### src/rtl/eth_tx_frame_arbiter.sv
// Frame-level arbiter: merges NUM_CH byte-wide AXI-Stream sources onto one TX stream.
// Whole frames are granted; the granted channel is passed through combinationally.
module eth_tx_frame_arbiter #(
    parameter int NUM_CH          = 3,
    parameter int CH_W            = $clog2(NUM_CH),
    parameter int PRIO_CH0        = 0,
    parameter int IFG_CYCLES      = 12,
    parameter int MAX_FRAME_BYTES = 1518,
    parameter int CNT_W           = 16
) (
    input  logic                  axi_clk,
    input  logic                  axi_rstn,
    input  logic [NUM_CH*8-1:0]   s_tdata,
    input  logic [NUM_CH-1:0]     s_tvalid,
    input  logic [NUM_CH-1:0]     s_tlast,
    input  logic [NUM_CH-1:0]     s_tuser,
    output logic [NUM_CH-1:0]     s_tready,
    output logic [7:0]            rgmii_tdata,
    output logic                  rgmii_tvalid,
    output logic                  rgmii_tlast,
    output logic                  rgmii_tuser,
    input  logic                  rgmii_tready,
    output logic [CH_W-1:0]       grant_ch,
    output logic                  busy,
    output logic [CNT_W-1:0]      frames_sent,
    output logic [CNT_W-1:0]      frames_trunc
);

    localparam int BC_W     = $clog2(MAX_FRAME_BYTES + 1);
    localparam int GAP_W    = (IFG_CYCLES > 1) ? $clog2(IFG_CYCLES) : 1;
    localparam int GAP_LAST = (IFG_CYCLES > 0) ? IFG_CYCLES - 1 : 0;

    typedef enum logic [1:0] {IDLE, SEND, FLUSH, GAP} state_t;

    localparam state_t END_STATE = (IFG_CYCLES == 0) ? IDLE : GAP;

    state_t             r_state;
    logic [CH_W-1:0]    r_rr_ptr;
    logic [CH_W-1:0]    r_grant_ch;
    logic [BC_W-1:0]    r_byte_cnt;
    logic [GAP_W-1:0]   r_gap_cnt;
    logic [CNT_W-1:0]   r_frames_sent;
    logic [CNT_W-1:0]   r_frames_trunc;

    logic [7:0]         w_ch_data [NUM_CH];
    logic [CH_W-1:0]    w_sel;
    logic [CH_W:0]      w_idx;
    logic               w_trunc;
    logic               w_g_valid;
    logic               w_g_last;
    logic               w_beat;

    generate
        for (genvar gi = 0; gi < NUM_CH; gi++) begin : g_unpack
            assign w_ch_data[gi] = s_tdata[gi*8 +: 8];
        end
    endgenerate

    // Scan downwards so the nearest valid channel after rr_ptr wins last.
    always_comb begin
        w_sel = r_rr_ptr;
        w_idx = '0;
        for (int k = NUM_CH; k >= 1; k--) begin
            w_idx = {1'b0, r_rr_ptr} + (CH_W+1)'(k);
            if (w_idx >= (CH_W+1)'(NUM_CH))
                w_idx = w_idx - (CH_W+1)'(NUM_CH);
            if (s_tvalid[w_idx[CH_W-1:0]] && !(PRIO_CH0 != 0 && w_idx == '0))
                w_sel = w_idx[CH_W-1:0];
        end
        if (PRIO_CH0 != 0 && s_tvalid[0])
            w_sel = '0;
    end

    assign w_g_valid = s_tvalid[r_grant_ch];
    assign w_g_last  = s_tlast[r_grant_ch];
    assign w_trunc   = (r_byte_cnt == BC_W'(MAX_FRAME_BYTES - 1));
    assign w_beat    = (r_state == SEND) && w_g_valid && rgmii_tready;

    always_comb begin
        s_tready     = '0;
        rgmii_tdata  = '0;
        rgmii_tvalid = 1'b0;
        rgmii_tlast  = 1'b0;
        rgmii_tuser  = 1'b0;
        case (r_state)
            SEND: begin
                rgmii_tdata            = w_ch_data[r_grant_ch];
                rgmii_tvalid           = w_g_valid;
                rgmii_tlast            = w_g_last | w_trunc;
                rgmii_tuser            = s_tuser[r_grant_ch] | (w_trunc & ~w_g_last);
                s_tready[r_grant_ch]   = rgmii_tready;
            end
            FLUSH: s_tready[r_grant_ch] = 1'b1;
            default: ;
        endcase
    end

    always_ff @(posedge axi_clk) begin
        if (!axi_rstn) begin
            r_state        <= IDLE;
            r_rr_ptr       <= CH_W'(NUM_CH - 1);
            r_grant_ch     <= '0;
            r_byte_cnt     <= '0;
            r_gap_cnt      <= '0;
            r_frames_sent  <= '0;
            r_frames_trunc <= '0;
        end else begin
            case (r_state)
                IDLE: begin
                    if (|s_tvalid) begin
                        r_grant_ch <= w_sel;
                        r_rr_ptr   <= w_sel;
                        r_state    <= SEND;
                    end
                end
                SEND: begin
                    if (w_beat) begin
                        if (w_g_last) begin
                            r_frames_sent <= r_frames_sent + 1'b1;
                            r_byte_cnt    <= '0;
                            r_state       <= END_STATE;
                        end else if (w_trunc) begin
                            r_frames_sent  <= r_frames_sent + 1'b1;
                            r_frames_trunc <= r_frames_trunc + 1'b1;
                            r_byte_cnt     <= '0;
                            r_state        <= FLUSH;
                        end else begin
                            r_byte_cnt <= r_byte_cnt + 1'b1;
                        end
                    end
                end
                // Remainder of a truncated frame is swallowed up to its tlast.
                FLUSH: begin
                    if (w_g_valid && w_g_last)
                        r_state <= END_STATE;
                end
                GAP: begin
                    if (r_gap_cnt == GAP_W'(GAP_LAST)) begin
                        r_gap_cnt <= '0;
                        r_state   <= IDLE;
                    end else begin
                        r_gap_cnt <= r_gap_cnt + 1'b1;
                    end
                end
                default: r_state <= IDLE;
            endcase
        end
    end

    assign grant_ch     = r_grant_ch;
    assign busy         = (r_state != IDLE);
    assign frames_sent  = r_frames_sent;
    assign frames_trunc = r_frames_trunc;

endmodule
### config.mk
export PLATFORM = ihp-sg13g2
export DESIGN_NAME = eth_tx_frame_arbiter
export DESIGN_NICKNAME = d
export VERILOG_FILES = /design/src/rtl/eth_tx_frame_arbiter.sv
export SDC_FILE = /design/constraint.sdc
export NUM_CORES = 1
export LEC_CHECK = 0
export BUFFER_PORTS_ARGS = -buffer_cell sg13g2_buf_2
export CAP_MARGIN = 20
export CORE_UTILIZATION = 45
export DETAILED_ROUTE_END_ITERATION = 10
export PLACE_DENSITY = 0.69
export SYNTH_ARGS = -nofsm -noshare
export SYNTH_HDL_FRONTEND = slang
export SYNTH_SLANG_ARGS = --single-unit
### constraint.sdc
create_clock -name axi_clk -period 2.6 [get_ports axi_clk]
set_clock_uncertainty 0.15 [all_clocks]
set_input_delay 0.13 -clock axi_clk [delete_from_list [all_inputs] [get_ports axi_clk]]
set_output_delay 0.13 -clock axi_clk [all_outputs]
set_load 0.02 [all_outputs]
== Word level (Yosys, flattened, before mapping) ==
Index checks and enable logic that the tools add are counted.

* Add/sub/neg operators: 10
* $lt $le $gt $ge: 9
* Equal/unequal tests: 10
* Multiplexer cells: 40
* Bitwise gates (word level): 6
* Reductions and logical operators: 13

{| class="wikitable"
|+ Operator list
! cell !! count
|-
| $add A16 B1 Y16 const B || 2
|-
| $mux W16 || 2
|-
| $mux W2 || 12
|-
| $mux W8 || 3
|-
| $mux W11 || 2
|-
| $bmux W8 S2 || 1
|-
| $bmux W1 S2 || 6
|-
| $lt A2 B3 Y1 const B || 4
|-
| $add A11 B1 Y11 const B || 1
|-
| $eq A11 B11 Y1 const B || 1
|-
| $mux W1 || 10
|-
| $ge A3 B2 Y1 const B || 3
|-
| $ne A2 B2 Y1 const B || 4
|-
| $pmux W2 S4 || 1
|-
| $add A2 B2 Y3 const B || 2
|-
| $pmux W3 S2 || 1
|-
| $sub A2 B2 Y2 const B || 3
|-
| $reduce_and A5 Y1 || 1
|-
| $add A4 B1 Y4 const B || 1
|-
| $eq A2 B2 Y1 const B || 2
|-
| $eq A4 B4 Y1 const B || 1
|-
| $logic_and A1 B1 Y1 || 4
|-
| $mux W4 || 1
|-
| $reduce_and A2 Y1 || 2
|-
| other kinds (16) || 18
|}

* Bits in registers: 53
* Input port bits: 36
* Word-level logic and storage cells: 95

== Depth between registers and ports, before layout ==
* Depth in word-level cells: 8
* Depth in mapped cells: 7
* Gate-level depth less buffers: 5

== Worst setup path after synthesis ==
No wires, ideal clock.

* Kind: reg-to-reg
* Start point: register r_grant_ch[1], in the netlist grant_ch[1]
* End point: register r_frames_trunc[9], in the netlist frames_trunc[9]
* Setup time: 122 ps
* Data arrival time: 1190 ps
* Data required time: 2328 ps
* Slack: 1138 ps
* Cell stages (with the launch flop): 8
* Buffers on the path: 2
* Clock period less this slack: 1462 ps
* Cell sequence: dfrbpq_1 > buf_8 > mux2_1 > a22oi_1 > nand3_1 > buf_2 > nor4_1 > mux2_1

* Cells in the longest elaborated chain, start to end: 5
* Elaborated cells on any way between the ends: 8
* Those cells by class: 4 x mux; 1 x bitwise; 3 x reduce/logical

{| class="wikitable"
|+ RTL lines
! element !! RTL line !! text
|-
| from (decl) || 39 || <nowiki>logic [CH_W-1:0] r_grant_ch;</nowiki>
|-
| from (signal assigned) || 111 || <nowiki>r_grant_ch <= w_sel;</nowiki>
|-
| $bmux W1 S2 || 74 || <nowiki>assign w_g_valid = s_tvalid[r_grant_ch];</nowiki>
|-
| $mux W1 (implied by the code) || 74 ||
|-
| $logic_and A1 B1 Y1 (2 in a row) || 77 || <nowiki>assign w_beat = (r_state == SEND) && w_g_valid && rgmii_tready;</nowiki>
|-
| $reduce_and A4 Y1 (no source line) * || -- ||
|-
| to (signal assigned) || 124 || <nowiki>r_frames_trunc <= r_frames_trunc + 1'b1;</nowiki>
|-
| to (decl) || 43 || <nowiki>logic [CNT_W-1:0] r_frames_trunc;</nowiki>
|}

Every way passes the cells marked *; elsewhere a longest branch is shown, timed or not. The select of a mux whose other input is x is not followed.
A chain may end at the register's enable or synchronous reset.

== Worst setup path after layout ==
* Start point: register r_grant_ch[1], in the netlist grant_ch[1]
* End point: output rgmii_tuser

* Cells in the longest elaborated chain, start to end: 6
* Elaborated cells on any way between the ends: 8
* Those cells by class: 5 x mux; 3 x bitwise

{| class="wikitable"
|+ RTL lines
! element !! RTL line !! text
|-
| $bmux W1 S2 || 75 || <nowiki>assign w_g_last = s_tlast[r_grant_ch];</nowiki>
|-
| $mux W1 (implied by the code) || 75 ||
|-
| $not A1 Y1 || 90 || <nowiki>rgmii_tuser = s_tuser[r_grant_ch] | (w_trunc & ~w_g_last);</nowiki>
|-
| $and A1 B1 Y1 || 90 ||
|-
| $or A1 B1 Y1 * || 90 ||
|-
| $mux W1 * || 85 || <nowiki>case (r_state)</nowiki>
|-
| to (decl) || 21 || <nowiki>output logic rgmii_tuser,</nowiki>
|}

Marked as above.

==> out/results.ini <==
[setup_path]
crit_path_max_incr_delay_ps = 300
arrival_ps = 1720
cp_cell_sequence = buf_1 > mux2_1 > a22oi_1 > nand3_1 > buf_1 > a21oi_1 > buf_2
r2r_end = frames_trunc[3]
crit_fanout = 8
cp.required_ps = 2320
r2r_cells = 7
crit_type = flop to output port
r2r-start = grant_ch[1]
reg2reg_slack_ps = 680
endpoint_kind = output port
cp-start-kind = flop
startpoint = grant_ch[1]
timing.critical_path.mode_cell = buf_1
crit_end = rgmii_tuser
critPathSlowestCell = nand3_1

[drt]
route.detailed.drc = 0
wl_metal2_um = 6800
firstDrtPassIters = 4
wl_metal4_um = 617
drt_wl_total_um = 12000
num_vias = 3058
viasPerCell = 5.63
drtIter0Drc = 191
ant_nets = 0
wl_metal3_um = 4560
wl_per_cell_um = 22.1

[global_route]
grt_max_degree = 9
grt_pass1_vias = 2968
grt_pass1_wl_um = 18800
gr-total-overflow = 0
grt_usage_pct = 7.36
antenna_found_initial = 0

[timing]
slew_violations = 0
hold_violations = 0
drv_fanout = 0
tns_ps = 0
min_period_ps = 2000
tightest_slew_ps = 383
relSlewSlack_pct = 84.7
fmax_ghz = 0.499
rsz0062_at_grt = no
setup_viol = 0
fin_crit_sh_pct = 77.1

[clocking]
cts-buffers-inserted = 9
clock_sinks = 52
clk_pin_slew_ps = 50
htree_levels = 3
insertion_delay_ps = 240
clk_path_buf_depth = 2
cts_tree = done
clockRootBuffer = buf_4

[floorplan]
ios = 85
core_area_um2 = 13000
die_x_um = 150
dieHeight_um = 150
taps = 0
die_area_um2 = 22500
initial_core_util_pct = 45.8
rows = 30

[final_layout]
post_layout_nonfiller_instances = 543
fin_area_um2 = 7240
layout.nets = 577
drive_gt1_share_pct = 18.0
n_antenna_cell = 0
area_growth_pct = 22.0
post-route-util_pct = 55.9

[synthesis]
synth_common_cells = 60 x nor2_1, 52 x dfrbpq_1, 39 x mux2_1
synth_flop_cell = dfrbpq_1
synth_area_um2 = 5940
yosys.area.top_type = dfrbpq_1
synthCells = 389
synth_top_area_share_pct = 42.9
avgSynthCellArea_um2 = 15.3
synth_seq_cells = 52
synth_cell_types = 33
synth.area.top_cells = dfrbpq_1 43%, mux2_1 12%, nor2_1 7.3%
ys_seq_area_share_pct = 42.9
ys_warn_count = 1
synth.most_common_cell = nor2_1

[placed_design]
dp_hpwl_um = 9480
portBuffers = 84
place.gp.congestion = 0.481
place_inst = 529
dpl_cell_area_um2 = 7070

[flow_run]
drv_cap = 0

[power_and_ir_drop]
peakVddDrop_v = 0.00274
powerDensity_nw_per_um2 = 216
p_leak_uw = 0.377

[outcome]
status = finished clean

[hold_path]
hp-class = input pin to flop

how the worst min path moves through the flow:
stage	start	endpoint	slack, ps	cells past startpoint
floorplan	s_tvalid[1]	r_rr_ptr[0]	100	2
global placement	r_rr_ptr[0]	r_rr_ptr[0]	150	2
detailed placement	r_byte_cnt[0]	r_byte_cnt[0]	160	2
CTS	axi_rstn	frames_sent[3]	30	3
global route	axi_rstn	frames_sent[3]	30	3
finish	axi_rstn	frames_sent[3]	40	3
flip-flops by register name, summed over array words and instances, names as in the netlist:
name	flops
frames_sent	16
r_byte_cnt	11
frames_trunc	16
r_state	2
grant_ch	1
r_rr_ptr	2
r_gap_cnt	4
through the flow:
step	setup WS (ps)	power, uW	hold WS, ps
5_1_grt	393	1620	32.4
6_report	595	1570	37.7
2_1_floorplan	1140	1210	104
3_3_place_gp	741	1270	154
3_5_place_dp	672	1270	164
4_1_cts	557	1570	32.4
cells in the final DEF (no fill, tap or decap), types with 2 or more instances in the layout:
master,netlist,layout
buf_1,17,29
or2_1,4,4
and2_1,25,25
nor4_1,11,11
inv_1,19,23
a22oi_1,11,11
o21ai_1,18,18
nand3_1,11,11
buf_4,1,9
and4_1,6,6
nand2_1,19,19
nor2b_1,9,9
a21oi_1,19,19
nand4_1,15,15
nor3_1,20,20
nor2_1,60,60
mux2_1,39,39
or3_1,7,7
xnor2_1,2,2
dfrbpq_1,52,52
tiehi,1,52
xor2_1,6,6
buf_2,5,84
nand2b_1,3,3
final cells by class:
class | count | area, um2
fill | 782 | 5710
multi-input combinational | 293 | 3070
sequential | 52 | 2550
timing repair buffer | 114 | 989
tie | 52 | 377
clock buffer | 9 | 131
inverter | 19 | 103
clock inverter | 4 | 21.8
cells by family after synthesis:
group	synth area share [%]
other	0.122
muxes	11.9
DFF	42.9
and+or+nand+nor	29.7
xor gates and xnor gates	1.96
AOI/OAI and AO/OA	8.15
buffers and inverters	5.22
metal layers:
layer   global-route usage (%)  up-vias  share of wire (%)
Metal5                       0        -                  0
Metal4                       0        0                5.2
Metal3                    10.3       91                 38
Metal2                    20.2     1325                 57
Metal1                       -     1642                  -
power by group:
group | internal [uW] | switching, uW | total (uW)
Sequential | 1080 | 5.28 | 1090
Combinational | 63.6 | 100 | 164
Clock | 132 | 180 | 312
Total | 1280 | 285 | 1570
critical path, delay by kind of cell (launching register included):
| kind | cells | cell delay, ps |
|---|---|---|
| buffers and inverters | 3 | 510 |
| muxes | 1 | 200 |
| and+or+nand+nor | 1 | 300 |
| AOI/OAI and AO/OA | 2 | 230 |
| DFF | 1 | 240 |
timing repair:
| action | 4_1_cts | 5_1_grt |
|---|---|---|
| hold buffers | 1 | 0 |
| gates resized for setup | 0 | 0 |
| setup buffers | 0 | 0 |
| hold endpoints to repair | 1 | 0 |
(Power assumes the default switching activity.)
